**src/rtl/count_monitor_pkg.sv**
```systemverilog
// count_monitor_pkg: shared state encoding and default widths for the count monitor.
`default_nettype none

package count_monitor_pkg;

   typedef enum logic [1:0] {
      ST_UNSYNC  = 2'd0,
      ST_SYNCING = 2'd1,
      ST_LOCKED  = 2'd2
   } state_t;

   localparam int unsigned WIDTH_DEF = 4;
   localparam int unsigned CNT_W_DEF = 8;

endpackage

`default_nettype wire

```
**src/rtl/count_monitor_event_counter.sv**
```systemverilog
// event_counter: event counter with synchronous clear; wraps or saturates at all-ones.
`default_nettype none

module event_counter #(
   parameter int unsigned WIDTH = 8,
   parameter bit          SAT   = 1'b0
) (
   input  logic             clk_i,
   input  logic             rst_i,
   input  logic             clear_i,
   input  logic             inc_i,
   output logic [WIDTH-1:0] value_o
);

   logic [WIDTH-1:0] cnt_q;
   logic [WIDTH-1:0] cnt_d;

   always_comb begin
      cnt_d = cnt_q;
      if (clear_i) begin
         cnt_d = '0;
      end else if (inc_i) begin
         if (SAT && (&cnt_q)) begin
            cnt_d = cnt_q;
         end else begin
            cnt_d = cnt_q + WIDTH'(1);
         end
      end
   end

   always_ff @(posedge clk_i or posedge rst_i) begin
      if (rst_i) begin
         cnt_q <= '0;
      end else begin
         cnt_q <= cnt_d;
      end
   end

   assign value_o = cnt_q;

endmodule

`default_nettype wire

```
**src/rtl/count_monitor.sv**
```systemverilog
// count_monitor: checks that an upstream count advances by +1 per valid sample,
// reports lock, wrap-arounds and sequence errors.
`default_nettype none

module count_monitor
   import count_monitor_pkg::*;
#(
   parameter int unsigned WIDTH    = WIDTH_DEF,
   parameter int unsigned LOCK_CNT = 3,
   parameter int unsigned CNT_W    = CNT_W_DEF
) (
   input  logic             clk_i,
   input  logic             rst_i,
   input  logic             clear_i,
   input  logic             in_valid_i,
   input  logic [WIDTH-1:0] count_in_i,
   output logic             locked_o,
   output logic             wrap_pulse_o,
   output logic             err_pulse_o,
   output logic [CNT_W-1:0] wrap_count_o,
   output logic [CNT_W-1:0] err_count_o,
   output logic [WIDTH-1:0] last_count_o
);

   state_t           state_q, state_d;
   logic [WIDTH-1:0] expected_q, expected_d;
   logic [3:0]       run_q, run_d;
   logic [WIDTH-1:0] last_q, last_d;
   logic             wrap_pulse_q, wrap_pulse_d;
   logic             err_pulse_q, err_pulse_d;
   logic             wrap_inc;
   logic             err_inc;
   logic             good;

   assign good = in_valid_i && (count_in_i == expected_q);

   always_comb begin
      state_d      = state_q;
      expected_d   = expected_q;
      run_d        = run_q;
      last_d       = last_q;
      wrap_pulse_d = 1'b0;
      err_pulse_d  = 1'b0;
      wrap_inc     = 1'b0;
      err_inc      = 1'b0;
      if (clear_i) begin
         state_d    = ST_UNSYNC;
         expected_d = '0;
         run_d      = '0;
         last_d     = '0;
      end else if (in_valid_i) begin
         // Every accepted sample re-seeds the prediction, good or bad.
         expected_d = count_in_i + WIDTH'(1);
         last_d     = count_in_i;
         case (state_q)
            ST_UNSYNC: begin
               run_d   = '0;
               state_d = ST_SYNCING;
            end
            ST_SYNCING: begin
               if (good) begin
                  run_d = run_q + 4'd1;
                  if ((run_q + 4'd1) == 4'(LOCK_CNT)) begin
                     state_d = ST_LOCKED;
                  end
               end else begin
                  run_d = '0;
               end
            end
            ST_LOCKED: begin
               if (good) begin
                  if (count_in_i == '0) begin
                     wrap_pulse_d = 1'b1;
                     wrap_inc     = 1'b1;
                  end
               end else begin
                  err_pulse_d = 1'b1;
                  err_inc     = 1'b1;
                  run_d       = '0;
                  state_d     = ST_SYNCING;
               end
            end
            default: begin
               state_d = ST_UNSYNC;
            end
         endcase
      end
   end

   always_ff @(posedge clk_i or posedge rst_i) begin
      if (rst_i) begin
         state_q      <= ST_UNSYNC;
         expected_q   <= '0;
         run_q        <= '0;
         last_q       <= '0;
         wrap_pulse_q <= 1'b0;
         err_pulse_q  <= 1'b0;
      end else begin
         state_q      <= state_d;
         expected_q   <= expected_d;
         run_q        <= run_d;
         last_q       <= last_d;
         wrap_pulse_q <= wrap_pulse_d;
         err_pulse_q  <= err_pulse_d;
      end
   end

   event_counter #(
      .WIDTH (CNT_W),
      .SAT   (1'b0)
   ) u_wrap_counter (
      .clk_i   (clk_i),
      .rst_i   (rst_i),
      .clear_i (clear_i),
      .inc_i   (wrap_inc),
      .value_o (wrap_count_o)
   );

   event_counter #(
      .WIDTH (CNT_W),
      .SAT   (1'b1)
   ) u_err_counter (
      .clk_i   (clk_i),
      .rst_i   (rst_i),
      .clear_i (clear_i),
      .inc_i   (err_inc),
      .value_o (err_count_o)
   );

   assign locked_o     = (state_q == ST_LOCKED);
   assign wrap_pulse_o = wrap_pulse_q;
   assign err_pulse_o  = err_pulse_q;
   assign last_count_o = last_q;

endmodule

`default_nettype wire

```
**config.mk**
```make
export PLATFORM = ihp-sg13g2
export DESIGN_NAME = count_monitor
export DESIGN_NICKNAME = d
export VERILOG_FILES = /design/src/rtl/count_monitor_pkg.sv /design/src/rtl/count_monitor_event_counter.sv /design/src/rtl/count_monitor.sv
export SDC_FILE = /design/constraint.sdc
export NUM_CORES = 1
export LEC_CHECK = 0
export BUFFER_PORTS_ARGS = -buffer_cell sg13g2_buf_4
export CAP_MARGIN = 20
export CORE_UTILIZATION = 45
export CTS_CLUSTER_DIAMETER = 80
export DETAILED_ROUTE_END_ITERATION = 7
export PLACE_DENSITY = 0.67
export SLEW_MARGIN = 20
export SYNTH_ARGS = -nofsm -noshare
export SYNTH_HDL_FRONTEND = slang
export SYNTH_SLANG_ARGS = --single-unit
```
**constraint.sdc**
```tcl
create_clock -name clk_i -period 1.5 [get_ports clk_i]
set_input_delay 0.3 -clock clk_i [delete_from_list [all_inputs] [get_ports clk_i]]
set_output_delay 0.3 -clock clk_i [all_outputs]
set_load 0.01 [all_outputs]
```
**ihp-sg13g2_excerpts/config.mk**
```make
# From ihp-sg13g2/config.mk (excerpt)
# The design's config.mk overrides what is set with ?=.
export DONT_USE_CELLS += \
sg13g2_lgcp_1 \
sg13g2_sighold \
sg13g2_slgcp_1 \
sg13g2_dfrbp_2
export IO_PLACER_V ?= Metal2
export IO_PLACER_H ?= Metal3
export MIN_ROUTING_LAYER    ?= Metal2
export MAX_ROUTING_LAYER    ?= Metal5
```
**ihp-sg13g2_excerpts/tech.lef**
```lef
# From ihp-sg13g2/lef/sg13g2_tech.lef (excerpt)
LAYER Metal1
  TYPE ROUTING ;
  DIRECTION HORIZONTAL ;
  PITCH 0.42 ;
  WIDTH 0.16 ;
END Metal1
LAYER Metal2
  TYPE ROUTING ;
  DIRECTION VERTICAL ;
  PITCH 0.48 ;
  WIDTH 0.20 ;
END Metal2
LAYER Metal3
  TYPE ROUTING ;
  DIRECTION HORIZONTAL ;
  PITCH 0.42 ;
  WIDTH 0.20 ;
END Metal3
LAYER Metal4
  TYPE ROUTING ;
  DIRECTION VERTICAL ;
  PITCH 0.48 ;
  WIDTH 0.20 ;
END Metal4
LAYER Metal5
  TYPE ROUTING ;
  DIRECTION HORIZONTAL ;
  PITCH 0.42 ;
  WIDTH 0.20 ;
END Metal5
# From ihp-sg13g2/lef/sg13g2_stdcell.lef (excerpt)
SITE CoreSite
  CLASS CORE ;
  SIZE 0.48 BY 3.78 ;
END CoreSite
```
**ihp-sg13g2_excerpts/setRC.tcl**
```tcl
# From ihp-sg13g2/setRC.tcl (excerpt)
# kohm/um and pF/um, for estimates until the routed wires are extracted.
set_layer_rc -layer Metal2 -resistance 2.53519E-03 -capacitance 1.69121E-04
set_layer_rc -layer Metal3 -resistance 1.54329E-03 -capacitance 1.82832E-04
set_layer_rc -layer Metal4 -resistance 6.31424E-04 -capacitance 1.66454E-04
set_layer_rc -layer Metal5 -resistance 6.84051E-04 -capacitance 8.57431E-05
set_wire_rc -signal -resistance 2.07259E-03 -capacitance 1.73072E-04
set_wire_rc -clock -resistance 2.48603E-03 -capacitance 1.44812E-04
```
**ihp-sg13g2_excerpts/cells.lib**
```liberty
/* Excerpt of the cell library that the flow read, with its values unchanged. It holds, for a
   selection of cell families, the type with the most total area after synthesis of run 1. It also
   covers part of the worst setup path after layout of run 1. Delay tables are given for some arcs
   of that path. Of an arc's conditions, only those that set its delay on the path are kept. Further
   tables are examples, with their first few index points only. Other cells, attributes and tables
   are omitted. */
/* ihp-sg13g2/lib/sg13g2_stdcell_typ_1p20V_25C.lib */
library (sg13g2_stdcell_typ_1p20V_25C) {
  delay_model : table_lookup;
  capacitive_load_unit (1,pf);
  leakage_power_unit : "1pW";
  time_unit : "1ns";
  voltage_unit : "1V";
  nom_temperature : 25;
  nom_voltage : 1.2;
  operating_conditions (sg13g2_stdcell_typ_1p20V_25C) {
    process : 1;
    temperature : 25;
    voltage : 1.2;
  }
  power_lut_template (POWER_7x7ds1) {
    variable_1 : input_transition_time;
    variable_2 : total_output_net_capacitance;
  }
  lu_table_template (TIMING_DELAY_7x7ds1) {
    variable_1 : input_net_transition;
    variable_2 : total_output_net_capacitance;
  }
  power_lut_template (passive_POWER_7x1ds1) {
    variable_1 : input_transition_time;
  }
  cell (sg13g2_dfrbpq_1) {
    area : 48.9888;
    cell_leakage_power : 510.516;
    pin (Q) {
      direction : "output";
      function : "IQ";
      max_capacitance : 0.3;
    }
    pin (CLK) {
      direction : "input";
      capacitance : 0.00276968;
      internal_power () {
        rise_power (passive_POWER_7x1ds1) {
          index_1 ("0.0186, 0.0966, 0.174");
          values ( \
            "0.0110468, 0.0106605, 0.0106869" \
          );
        }
      }
    }
    pin (D) {
      direction : "input";
      capacitance : 0.00141962;
    }
    pin (RESET_B) {
      direction : "input";
      capacitance : 0.00508666;
    }
    ff (IQ,IQN) {
      clear : "RESET_B'";
      clocked_on : "CLK";
      next_state : "D";
    }
  }
  cell (sg13g2_mux2_1) {
    area : 18.144;
    pin (X) {
      direction : "output";
      function : "(!S*A0)+(S*A1)";
      max_capacitance : 0.3;
      timing () {
        related_pin : "S";
        timing_sense : negative_unate;
        timing_type : combinational;
        when : "(A0 * !A1)";
        cell_rise (TIMING_DELAY_7x7ds1) {
          index_1 ("0.0186, 0.0966, 0.174, 0.3294, 0.6408, 1.263, 2.5074");
          index_2 ("0.001, 0.0234, 0.039, 0.0648, 0.108, 0.18, 0.3");
          values ( \
            "0.115562, 0.184804, 0.228487, 0.300162, 0.420002, 0.619189, 0.950864", \
            "0.148863, 0.218209, 0.261906, 0.333675, 0.453421, 0.652689, 0.984593", \
            "0.169573, 0.238893, 0.282511, 0.354227, 0.473924, 0.673092, 1.00505", \
            "0.198968, 0.268352, 0.312032, 0.383808, 0.503451, 0.702602, 1.03451", \
            "0.239616, 0.309238, 0.352924, 0.424786, 0.544443, 0.743686, 1.07545", \
            "0.291374, 0.361519, 0.405289, 0.477068, 0.596893, 0.796155, 1.12786", \
            "0.354329, 0.426147, 0.46997, 0.541779, 0.661602, 0.861093, 1.19323" \
          );
        }
      }
    }
    pin (A0) {
      direction : "input";
      capacitance : 0.00278055;
    }
    pin (A1) {
      direction : "input";
      capacitance : 0.00288461;
    }
    pin (S) {
      direction : "input";
      capacitance : 0.00505031;
    }
  }
  cell (sg13g2_nand2_1) {
    area : 7.2576;
    cell_leakage_power : 81.2456;
    pin (Y) {
      direction : "output";
      function : "!(A*B)";
      max_capacitance : 0.3;
    }
    pin (A) {
      direction : "input";
      capacitance : 0.00288593;
    }
    pin (B) {
      direction : "input";
      capacitance : 0.00297812;
    }
  }
  cell (sg13g2_nand3_1) {
    area : 9.072;
    pin (Y) {
      direction : "output";
      function : "!(A*B*C)";
      max_capacitance : 0.3;
      timing () {
        related_pin : "A";
        timing_sense : negative_unate;
        timing_type : combinational;
        cell_fall (TIMING_DELAY_7x7ds1) {
          index_1 ("0.0186, 0.0966, 0.174, 0.3294, 0.6408, 1.263, 2.5074");
          index_2 ("0.001, 0.0234, 0.039, 0.0648, 0.108, 0.18, 0.3");
          values ( \
            "0.0439296, 0.180243, 0.273306, 0.426913, 0.684112, 1.11264, 1.82685", \
            "0.0694206, 0.217081, 0.310674, 0.464647, 0.722055, 1.15111, 1.86538", \
            "0.0856332, 0.252329, 0.347774, 0.502035, 0.759518, 1.18809, 1.90242", \
            "0.108146, 0.311207, 0.416124, 0.575859, 0.834069, 1.2623, 1.97746", \
            "0.140848, 0.401689, 0.527262, 0.708536, 0.98259, 1.41476, 2.12781", \
            "0.187646, 0.531913, 0.692326, 0.915855, 1.23504, 1.70455, 2.43509", \
            "0.254861, 0.712685, 0.926169, 1.21319, 1.61689, 2.17871, 2.99382" \
          );
        }
      }
    }
    pin (A) {
      direction : "input";
      capacitance : 0.00287977;
    }
    pin (B) {
      direction : "input";
      capacitance : 0.00300949;
    }
    pin (C) {
      direction : "input";
      capacitance : 0.00297917;
    }
  }
  cell (sg13g2_nor2_1) {
    area : 7.2576;
    cell_leakage_power : 82.9235;
    pin (Y) {
      direction : "output";
      function : "!(A+B)";
      max_capacitance : 0.3;
    }
    pin (A) {
      direction : "input";
      capacitance : 0.00304068;
    }
    pin (B) {
      direction : "input";
      capacitance : 0.00291906;
    }
  }
  cell (sg13g2_nor2b_1) {
    area : 9.072;
    pin (Y) {
      direction : "output";
      function : "!(A+!B_N)";
      max_capacitance : 0.3;
      timing () {
        related_pin : "B_N";
        timing_sense : positive_unate;
        timing_type : combinational;
        cell_rise (TIMING_DELAY_7x7ds1) {
          index_1 ("0.0186, 0.0966, 0.174, 0.3294, 0.6408, 1.263, 2.5074");
          index_2 ("0.001, 0.0234, 0.039, 0.0648, 0.108, 0.18, 0.3");
          values ( \
            "0.0718906, 0.203199, 0.292994, 0.441362, 0.689935, 1.10338, 1.79305", \
            "0.105429, 0.236985, 0.327056, 0.475574, 0.724119, 1.13847, 1.82787", \
            "0.126989, 0.258726, 0.348764, 0.49739, 0.746092, 1.15988, 1.85035", \
            "0.15766, 0.290193, 0.380441, 0.529099, 0.777586, 1.19165, 1.88131", \
            "0.199678, 0.335331, 0.425212, 0.574097, 0.822785, 1.23694, 1.92687", \
            "0.257633, 0.399417, 0.489182, 0.638048, 0.887326, 1.3009, 1.99071", \
            "0.33249, 0.488753, 0.578974, 0.728364, 0.977157, 1.39116, 2.08124" \
          );
        }
      }
    }
    pin (A) {
      direction : "input";
      capacitance : 0.00292348;
    }
    pin (B_N) {
      direction : "input";
      capacitance : 0.00226593;
    }
  }
  cell (sg13g2_xnor2_1) {
    area : 14.5152;
    cell_leakage_power : 194.767;
    pin (Y) {
      direction : "output";
      function : "!(A^B)";
      max_capacitance : 0.3;
      internal_power () {
        related_pin : "B";
        rise_power (POWER_7x7ds1) {
          index_1 ("0.0186, 0.0966, 0.174");
          index_2 ("0.001, 0.0234, 0.039");
          values ( \
            "0.00795466, 0.0079216, 0.00774113", \
            "0.00761747, 0.00777512, 0.00773681", \
            "0.00762305, 0.00778906, 0.00773407" \
          );
        }
      }
    }
    pin (A) {
      direction : "input";
      capacitance : 0.00562179;
    }
    pin (B) {
      direction : "input";
      capacitance : 0.00508831;
    }
  }
}
```
The excerpt's cells in the synthesized netlist of run 1:

Instances and area
* dfrbpq_1: count 32, total area 1567.6 µm²
* xnor2_1: count 14, total area 203.2 µm²
* nand2_1: count 23, total area 166.9 µm²
* nor2_1: count 17, total area 123.4 µm²
* nand3_1: count 6, total area 54.4 µm²
* nor2b_1: count 4, total area 36.3 µm²
* mux2_1: count 1, total area 18.1 µm²
* types not in the excerpt (22): count 85, total area 841.9 µm²
* all cells: count 182, total area 3011.9 µm²

Worst setup path after layout of run 1, arc by arc:

Loads are pin plus wire capacitance. Wire resistance can move a delay away from a plain table lookup.

* path type: register to register
* clock arrival at the launching flip-flop: 0.2148 ns

Arc by arc
* dfrbpq_1: arc CLK to Q, edge in and out rise to rise, wire delay to the input 0.0000 ns, input slew 0.0360 ns, fanout 3, output load 0.0144 pF, cell delay 0.2036 ns
* nor2b_1: arc B_N to Y, edge in and out rise to rise, wire delay to the input 0.0001 ns, input slew 0.0668 ns, fanout 4, output load 0.0224 pF, cell delay 0.2182 ns
* nand3_1: arc A to Y, edge in and out rise to fall, wire delay to the input 0.0001 ns, input slew 0.2015 ns, fanout 4, output load 0.0202 pF, cell delay 0.2376 ns
* nor4_2: arc B to Y, edge in and out fall to rise, wire delay to the input 0.0003 ns, input slew 0.2107 ns, fanout 2, output load 0.0112 pF, cell delay 0.2171 ns
* nand2_1: arc B to Y, edge in and out rise to fall, wire delay to the input 0.0001 ns, input slew 0.1615 ns, fanout 1, output load 0.0063 pF, cell delay 0.0999 ns
* mux2_1: arc S to X, edge in and out fall to rise, wire delay to the input 0.0001 ns, input slew 0.0618 ns, fanout 1, output load 0.0043 pF, cell delay 0.1442 ns

* arrival: 1.3362 ns
* data required time: 1.6007 ns
* slack: 0.2645 ns

==> results of run 1 <==
[layout by cell type (no fill, tap or decap), drive strengths merged]
master	instances
xor2	2
a21oi	12
nand3	6
and2	1
nor3	5
nor2	17
inv	9
nor4	7
a221oi	2
nand3b	1
nand2	23
mux2	1
nand2b	10
nor2b	5
or3	1
a21o	8
nand4	3
xnor2	14
and4	1
buf	53
dfrbpq	32
or2	6
o21ai	9
[cell type report]
class | count | area [µm²]
Clock buffer | 9 | 131
Fill cell | 358 | 2820
Inverter | 9 | 49.0
Multi-Input combinational cell | 134 | 1340
Sequential cell | 32 | 1570
Timing Repair Buffer | 44 | 537
[power groups by stage]
stage	sequential (µW)	clock [µW]	combinational, µW
6_report	1180	413	91.0
5_1_grt	1170	469	101
4_1_cts	1170	429	91.1
3_5_place_dp	1190	0	90.4
3_3_place_gp	1190	0	87.1
2_1_floorplan	1190	0	50.3
[flip-flops by register name (all words and copies together) (netlist names)]
signal,cells
u_err_counter.value_o,8
u_wrap_counter.value_o,8
expected_q,4
last_count_o,4
run_q,4
state_q,2
err_pulse_o,1
wrap_pulse_o,1
[layer usage]
layer / vias to the layer above / global-route usage, %
Metal1: 729 / -
Metal2: 632 / 16.2
Metal3: 35 / 8.73
Metal4: 0 / 0
Metal5: - / 0
[worst max-delay path: stages, from the launching register on]
cell and delay (ns):
dfrbpq_1 0.20, nor2b_1 0.22, nand3_1 0.24, nor4_2 0.22, nand2_1 0.10, mux2_1 0.14
[through the flow]
| stage | power (µW) | setup slack (ns) | instance area, µm² |
|---|---|---|---|
| floorplan | 1240 | 0.336 | 3010 |
| global placement | 1270 | 0.151 | 3490 |
| detailed placement | 1280 | 0.126 | 3490 |
| CTS | 1700 | 0.253 | 3620 |
| global route | 1750 | 0.121 | 3620 |
| finish | 1680 | 0.264 | 3620 |
[how the worst max path moves through the flow]
stage / end / slack, ns / cells past startpoint / from
after CTS: u_wrap_counter.value_o[7]$_DFFE_PP0P_ / 0.25 / 5 / state_q[1]$_DFFE_PP0P_
after global placement: u_wrap_counter.value_o[7]$_DFFE_PP0P_ / 0.15 / 6 / count_in_i[2]
after detailed placement: u_wrap_counter.value_o[7]$_DFFE_PP0P_ / 0.13 / 6 / count_in_i[2]
after global routing: u_wrap_counter.value_o[7]$_DFFE_PP0P_ / 0.12 / 5 / state_q[1]$_DFFE_PP0P_
after floorplan: run_q[1]$_DFFE_PP0P_ / 0.34 / 6 / count_in_i[0]
final: u_wrap_counter.value_o[7]$_DFFE_PP0P_ / 0.26 / 5 / state_q[1]$_DFFE_PP0P_
[cell families (layout without fill, tap and decap cells)]
family	after synthesis	in the layout	share of synthesized area, %
and+or+nand+nor	86	86	25.4
DFF	32	32	52.0
AOI/OAI and AO/OA	31	31	10.7
xor gates and xnor gates	16	16	7.71
buffers and inverters	16	62	3.61
muxes	1	1	0.602
==> metrics, run 1 <==
Clock Latency Late Sink between 0.2 and 0.25 ns; initial antenna violation count 0; Core ar. 6440 µm²; top-count cell post-synth dfrbpq_1; setup_tns 0 ns; Pwr Density around 460 nW/µm²; Mapped Cells 182; clock power share 24.6%; share of cells above drive strength 1 slightly below 20%; Final Util 56.2%; final setup violating endpoints 0; endpoint class of the critical path flop; min Tclk post-route 1.24 ns; DRT iter0 DRCs around 80; H-tree depth reported by CTS 3; MaxCap Viol Count 0; switch share around 15%; Worst Path Required 1.60 ns; tap cells 0; sequential share of power 70.0%; RSZ-0062 raised after global routing no; Post-synth top flop dfrbpq_1; Clock Sinks 32; n_diodes 0; WL Metal3 2.28 mm; Cell Count, Final, Fillers Out 228; Syn Area/Cell 16.5 µm²; kind of critical path reg2reg; total wire length around 5.4 mm; fmax 0.809 GHz; Worst-Margin Slew 0.265 ns; Syn Std Cell Area 3010 µm²; CTS max path bufs 2; CTS Buf Count 9; Residual DRC 0; synth warn 1; CTS Hold Buffers Added 0; P_int 1430 µW; Hold Path Sink u_err_counter.value_o[2]$_DFFE_PP0P_; post-synthesis sequential area ratio 52.0%; wire length on Metal2 2.94 mm; antenna-violating nets left 0; worst rel slew slack between 80% and 90%; Reg-to-Reg Start state_q[1]$_DFFE_PP0P_; outcome completed; largest net degree at the start of global routing 9; via count 1396; drt via density roughly 6.1; R2R cell count 5; die width approximately 120 µm; Area contributors post-synth dfrbpq_1, xnor2_1, nand2_1; I/O pin cnt 31; I/O Buffers 30; Commonest cells post-synth dfrbpq_1, nand2_1, nor2_1, xnor2_1, a21oi_1; first-pass GRT wire length 8.88 mm; final hold slack 0.243 ns; post-CTS sizing 0; Net Switching 254 µW; max-fanout violation count 0; total grt overflow 0; final hold vios 0; hpwl dp 4.10 mm; Peak supply drop 0.00295 V; Cell variety after synth 29; period utilization between 80% and 90%; CP arrival between 1 and 1.5 ns; Routed wire per std cell 23.7 µm; Metal4 wire length 170 µm; TritonRoute pass-1 iters 4; critical-path maximum fanout 4; Syn Nets 190; Area growth, synth to finish 20.2%; Post-CTS Setup Bufs 0; top cell type's share of synthesized area 52.0%; initial core utilization 46.8%; Die Span Y between 100 and 150 µm; CTS tree done; Yosys top cell by area dfrbpq_1; Min-Delay Path Depth 2; final net count 238; Worst Hold Class in2reg; die area approximately 14000 µm²; Final GP Congestion 0.498; Clock Skews 0.00478 ns; Slew Viols, Final 0; Leak about 0.19 µW; vias in the first global route 1395; Gate power share under 10%; r2r setup slk 0.26 ns; total track usage between 5 and 6%; cell count after placement 219; DR top layer Metal4; CTS clk-pin slew, worst paths approximately 0.040 ns; Row Count 21; hold path start clear_i; Clock Tree Root buf_4; FF-to-FF End u_wrap_counter.value_o[7]$_DFFE_PP0P_; post-synthesis register bit count 32; critical path launch point type flop
No activity file was read; power rests on OpenSTA's default activity.
==> run 2, diff against run 1 <==
ABC_AREA = 1   (was not set)
PLACE_DENSITY = 0.7   (was 0.67)
clock period = 1 ns   (was 1.5 ns; I/O delays follow)
==> metrics, run 2 <==
Reg-to-Reg Start u_err_counter.value_o[2]$_DFFE_PP0P_; final setup violating endpoints 7 (+7); critical path launch point type flop; n_diodes 0 (unchanged); via count 1512 (+8.3%); Row Count 21 (unchanged); CTS Hold Buffers Added 0 (unchanged); Leak 0.168 µW (-14%); commonest non-fill, non-tap cells in the layout buf_1, nand2_1, buf_4; critical-path maximum fanout 8 (+4); total grt overflow 0 (unchanged); total wire length 5.54 mm (+2.6%); Peak supply drop 0.00463 V (+57%); Pwr Density 660 nW/µm² (+42%); Syn Std Cell Area 2980 µm² (-1.0%); RSZ-0062 raised after global routing yes; Clock Latency Late Sink 0.22 ns (about the same); endpoint class of the critical path flop; r2r setup slk -0.04 ns (-0.31 ns); MaxCap Viol Count 0 (unchanged); drt via density 5.07 (-17%); GR Metal4 Demand/Resource 0% (unchanged); Clock Tree Root buf_4; Core ar. 6440 µm² (unchanged); hpwl dp 4.19 mm (+2.2%); Clock Sinks 32 (unchanged); Worst Path Required 1.10 ns (-0.50 ns); H-tree depth reported by CTS 3 (unchanged); wire length on Metal2 3.09 mm (+5.0%); Area contributors post-synth dfrbpq_1, nand2_1, nand3_1; worst rel slew slack 91.9% (+2.5 points); top cell type's share of synthesized area 52.6% (+0.54 points); Clock Skews 0.00535 ns (+0.000570 ns); CTS Buf Count 9 (unchanged); period utilization 104% (+22 points); outcome finished with violations; WL Metal3 2.27 mm (-0.35%); kind of critical path reg2reg; Yosys top cell by area dfrbpq_1; CP arrival 1.15 ns (-0.19 ns); share of cells above drive strength 1 28.2% (+8.9 points); Die Span Y 116 µm (-0.36%); post-synthesis register bit count 32 (unchanged); die width 116 µm (-0.36%); first-pass GRT wire length 8.97 mm (+0.98%); cell count after placement 278 (+27%); setup_tns -0.191 ns (-0.191 ns); antenna-violating nets left 0 (unchanged); vias in the first global route 1504 (+7.8%); failing checks setup timing; initial core utilization 46.3% (-0.48 points); CTS tree done; fillers 346 (-3.4%); Cell variety after synth 22 (-24%); hold path start count_in_i[0]; DRT iter0 DRCs 77 (-2.5%); Residual DRC 0 (unchanged); Critical Path Source u_err_counter.value_o[2]$_DFFE_PP0P_; die area 13500 µm² (-0.72%); R2R cell count 6 (+1); max-fanout violation count 0 (unchanged); Metal4 wire length 172 µm (+1.2%); post-synthesis sequential area ratio 52.6% (+0.54 points); slack of the critical path -0.0435 ns (-0.308 ns); initial antenna violation count 0 (unchanged); I/O Buffers 30 (unchanged); Slew Viols, Final 0 (unchanged); Metal3 Track Usage GR 8.87% (+0.14 points); Area growth, synth to finish 38.1%; Final Util 63.9% (+7.7 points); Syn Area/Cell 14.8 µm² (-10%); total track usage 6.01% (+0.027 points); min Tclk post-route 1.04 ns (-0.192 ns); Worst-Margin Slew 0.203 ns (-0.0624 ns); FF-to-FF End u_err_counter.value_o[0]$_DFFE_PP0P_; I/O pin cnt 31 (unchanged); CTS clk-pin slew, worst paths 0.04 ns (about the same); Post-synth top flop dfrbpq_1; Commonest cells post-synth nand2_1, dfrbpq_1, inv_1, nor2_1, nand3_1; synth warn 1 (unchanged); Mapped Cells 201 (+10%); busiest layer in global routing Metal2; Final GP Congestion 0.470 (-5.6%); fmax 0.958 GHz (+18%); CTS max path bufs 2 (unchanged); largest net degree at the start of global routing 9 (unchanged); Syn Nets 209 (+10%); Worst Hold Class in2reg; Critical Path End u_err_counter.value_o[0]$_DFFE_PP0P_; Cell Count, Final, Fillers Out 298 (+31%); final hold vios 0 (unchanged); TritonRoute pass-1 iters 5 (+1); Routed wire per std cell 18.6 µm (-21%); top-count cell post-synth nand2_1; GR Util Metal2 16.1% (-0.055 points); most common cell after layout, fill and taps aside buf_1; tap cells 0 (unchanged); final net count 301 (+26%)
## run 2: changes by cell type in the layout (fill, tap and decap cells not counted), moves of 5 or more
| cell | change |
|---|---|
| inv_1 | +9 |
| or2_1 | -5 |
| nand2_1 | +24 |
| nor2_2 | +7 |
| a21o_1 | -8 |
| nor4_1 | -5 |
| nand3_1 | +10 |
| xnor2_1 | -6 |
| buf_1 | +38 |
| nor2_1 | -6 |
| a21oi_1 | -6 |
| nand2_2 | +14 |
| dfrbpq_1 | -7 |
| dfrbpq_2 | +7 |
## run 2: logic make-up after synthesis
family          share of synthesized area [%]
flops                                    52.6
compound gates                           6.09
simple gates                             31.5
buf+inv                                  4.93
xor+xnor                                 4.87
## run 2: final cells by class
type | instances | area [µm²] | share of cell area [%]
multi-input combinational | 145 | 1350 | 32.8
clock buffer | 16 | 181 | 4.41
timing repair buffer | 83 | 875 | 21.2
sequential | 32 | 1580 | 38.4
inverter | 22 | 131 | 3.17
## run 2: critical path: stages (launching register included)
cell and delay [ns]:
dfrbpq_2 0.19, nand3_1 0.15, nor3_2 0.12, nand4_1 0.17, nand2_2 0.14, nand3_1 0.11, nand2_1 0.05
## run 2: routing by layer
layer	up-vias	part of all wire, %
Metal4	0	3.1
Metal3	26	41
Metal5	-	0
Metal2	627	56
Metal1	859	-
## run 2: how the worst min path moves through the flow
stage	endpoint	depth (start not counted)
CTS	expected_q[0]$_DFFE_PP0P_	3
global route	expected_q[0]$_DFFE_PP0P_	3
finish	expected_q[0]$_DFFE_PP0P_	3
global placement	last_count_o[0]$_DFFE_PP0P_	2
detailed placement	last_count_o[3]$_DFFE_PP0P_	2
floorplan	u_err_counter.value_o[7]$_DFFE_PP0P_	1
## run 2: power by group
group          switching (µW)  internal [µW]  total, µW
Sequential               13.3           1780       1790
Combinational             110           94.7        204
Clock                     314            407        722
## run 2: timing repair
item,CTS,global route
setup buffers,2,2
endpoints found under the setup margin,21,23
gates resized for setup,6,25
pin swaps,2,5
## run 2: stage by stage
step	instance area [µm²]	setup slack (ns)	hold WS, ns	power, µW
after detailed placement	3790	-0.149	0.284	2000
after global routing	4120	-0.117	0.213	2830
after global placement	3790	-0.138	0.282	2000
final	4120	-0.0435	0.233	2720
after CTS	4020	-0.00474	0.222	2730
after floorplan	2990	-0.0803	0.253	1900
==> run 3, diff against run 2 <==
CORE_UTILIZATION = 50   (was 45)
PLACE_DENSITY = 0.77   (was 0.7)
==> metrics, run 3 (synthesized netlist as in run 2, its figures left out) <==
Pwr Density 657 nW/µm² (-0.51%); Place WS -0.136 ns (+0.0125 ns); initial antenna violation count 0 (unchanged); TritonRoute pass-1 iters 4 (-1); RSZ-0062 raised after global routing yes; initial core utilization 51.3% (+5.0 points); Clock Sinks 32 (unchanged); Clock Latency Late Sink 0.22 ns (about the same); Core ar. 5810 µm² (-9.8%); clock power share 26.2% (-0.4 points); Reg-to-Reg Start expected_q[1]$_DFFE_PP0P_; CTS Buf Count 9 (unchanged); Metal4 wire length 188 µm (+9.3%); vias in the first global route 1538 (+2.3%); fmax 0.959 GHz (+0.11%); Row Count 20 (-4.8%); final hold vios 0 (unchanged); MaxCap Viol Count 0 (unchanged); Net Switching 436 µW (-0.27%); n_diodes 0 (unchanged); final net count 299 (-0.66%); CTS Hold Buffers Added 0 (unchanged); Worst-Margin Slew 0.223 ns (+0.0206 ns); drt via density 5.30 (+4.5%); Clock Skews 0.00483 ns (-0.000521 ns); endpoint class of the critical path flop; CP arrival 1.14 ns (about the same); wire length on Metal2 3.08 mm (-0.29%); P_int 2280 µW (about the same); final setup violating endpoints 16 (+9); CTS max path bufs 2 (unchanged); Gate power share 7.7% (+0.2 points); fillers 285 (-18%); critical path launch point type flop; footprint of the flip-flops and latches 1580 µm² (unchanged); Routed wire per std cell 18.9 µm (+1.9%); Worst Hold Class in2reg; min Tclk post-route 1.04 ns (-0.00112 ns); failing checks setup timing; critical-path maximum fanout 8 (unchanged); I/O pin cnt 31 (unchanged); total track usage 6.66% (+0.65 points); max-fanout violation count 0 (unchanged); Clock Tree Root buf_4; sequential share of power 66.1% (+0.2 points); hpwl dp 4.22 mm (+0.75%); tap cells 0 (unchanged); Residual DRC 0 (unchanged); r2r setup slk -0.04 ns (about the same); Area growth, synth to finish 38.6%; die area 12600 µm² (-7.0%); H-tree depth reported by CTS 3 (unchanged); total wire length 5.61 mm (+1.3%); Final GP Congestion 0.463 (-1.4%); total grt overflow 0 (unchanged); worst rel slew slack 91.1% (-0.82 points); die width 112 µm (-3.6%); busiest layer in global routing Metal2; cells along the critical path xnor2_1 > nand2_1 > nor2_2 > buf_2 > buf_2 > nor2_2 > nand2_2 > nand3_1 > nand2_2; CTS tree done; Leak 0.131 µW (-22%); FF-to-FF End u_err_counter.value_o[5]$_DFFE_PP0P_; outcome finished with violations; commonest non-fill, non-tap cells in the layout buf_1, nand2_1, buf_4; Metal3 Track Usage GR 9.43% (+0.56 points); kind of critical path reg2reg; first-pass GRT wire length 9.24 mm (+3.0%); Peak supply drop 0.00575 V (+24%); CTS clk-pin slew, worst paths 0.04 ns (about the same); GR Util Metal2 18.3% (+2.2 points); switch share 16.1% (-0.025 points); largest net degree at the start of global routing 9 (unchanged); slack of the critical path -0.0424 ns (+0.00112 ns); R2R cell count 9 (+3); Die Span Y 112 µm (-3.6%); area occupied by multi-input gates 1380 µm² (+2.6%); period utilization 104% (-0.11 points); most common cell after layout, fill and taps aside buf_1; hold path start count_in_i[0]; CP peak stage delay 0.20 ns (about the same); WL Metal3 2.34 mm (+2.7%); antenna-violating nets left 0 (unchanged); I/O Buffers 30 (unchanged); share of cells above drive strength 1 31.8% (+3.6 points); Min-Delay Path Depth 3 (unchanged); DRT iter0 DRCs 85 (+10%); GR Metal4 Demand/Resource 0% (unchanged); Hold Path Sink expected_q[0]$_DFFE_PP0P_; final hold slack 0.218 ns (-0.0157 ns); Critical Path Slowest Stage Cell dfrbpq_2; Slew Viols, Final 0 (unchanged); via count 1569 (+3.8%); Worst Path Required 1.10 ns (about the same)
==> run 3: cell count changes in the layout (fill, tap and decap cells not counted), sizes merged <==
cell  delta
buf      -2
==> run 3: worst max path at each step <==
stage                                                     from                               endpoint  slack, ns  cells past startpoint
after floorplan           u_err_counter.value_o[0]$_DFFE_PP0P_   u_err_counter.value_o[6]$_DFFE_PP0P_      -0.08                      7
after global placement                           count_in_i[0]                   run_q[0]$_DFFE_PP0P_      -0.09                      9
after detailed placement                         count_in_i[0]  u_wrap_counter.value_o[4]$_DFFE_PP0P_      -0.14                     10
after CTS                            expected_q[1]$_DFFE_PP0P_   u_err_counter.value_o[3]$_DFFE_PP0P_      -0.01                     10
after global routing                 expected_q[2]$_DFFE_PP0P_   u_err_counter.value_o[5]$_DFFE_PP0P_      -0.12                      9
final                                expected_q[1]$_DFFE_PP0P_   u_err_counter.value_o[5]$_DFFE_PP0P_      -0.04                      9
==> run 3: stage by stage <==
| step | area (µm²) | setup TNS (ns) | utilization, % | total power, µW | std cells |
|---|---|---|---|---|---|
| after global placement | 3750 | -1.65 | 64.6 | 1990 | 275 |
| after global routing | 4130 | -1.97 | 71.2 | 2820 | 296 |
| after floorplan | 2990 | -0.540 | - | 1900 | 201 |
| final | 4130 | -0.391 | 71.2 | 2710 | 296 |
| after CTS | 4000 | -0.0748 | 68.9 | 2730 | 295 |
| after detailed placement | 3750 | -2.27 | 64.6 | 2000 | 275 |
==> run 3: routing by layer <==
| metal | part of all wire [%] | up-vias |
|---|---|---|
| Metal5 | 0 | - |
| Metal4 | 3.4 | 0 |
| Metal3 | 42 | 36 |
| Metal2 | 55 | 676 |
| Metal1 | - | 857 |
==> run 3: cell type report <==
type                    count  share of cell area, %
flip-flops and latches     32                   38.2
multi-input cells         145                   33.5
repair buffers             81                   20.8
clock buffers              16                   4.39
inverters                  22                   3.12
==> run 3: power by group through the flow <==
stage                     combinational (µW)  sequential, µW  clock, µW
after CTS                                199            1790        735
after floorplan                         86.7            1810          0
after global routing                     228            1790        795
final                                    209            1790        712
after global placement                   186            1810          0
after detailed placement                 192            1810          0
==> run 3: worst max-delay path, delay by kind of cell, from the launching register on <==
family,cells,cell delay (ns)
AND/OR/NAND/NOR,6,0.45
flip-flops,1,0.20
buffers and inverters,2,0.17
XOR/XNOR,1,0.09
==> run 3: what timing repair did <==
item | in CTS | in global routing
endpoints found under the hold margin | 0 | 0
gates resized for setup | 13 | 29
pin swaps | 8 | 14
setup endpoints to repair | 22 | 22
setup buffers | 4 | 1
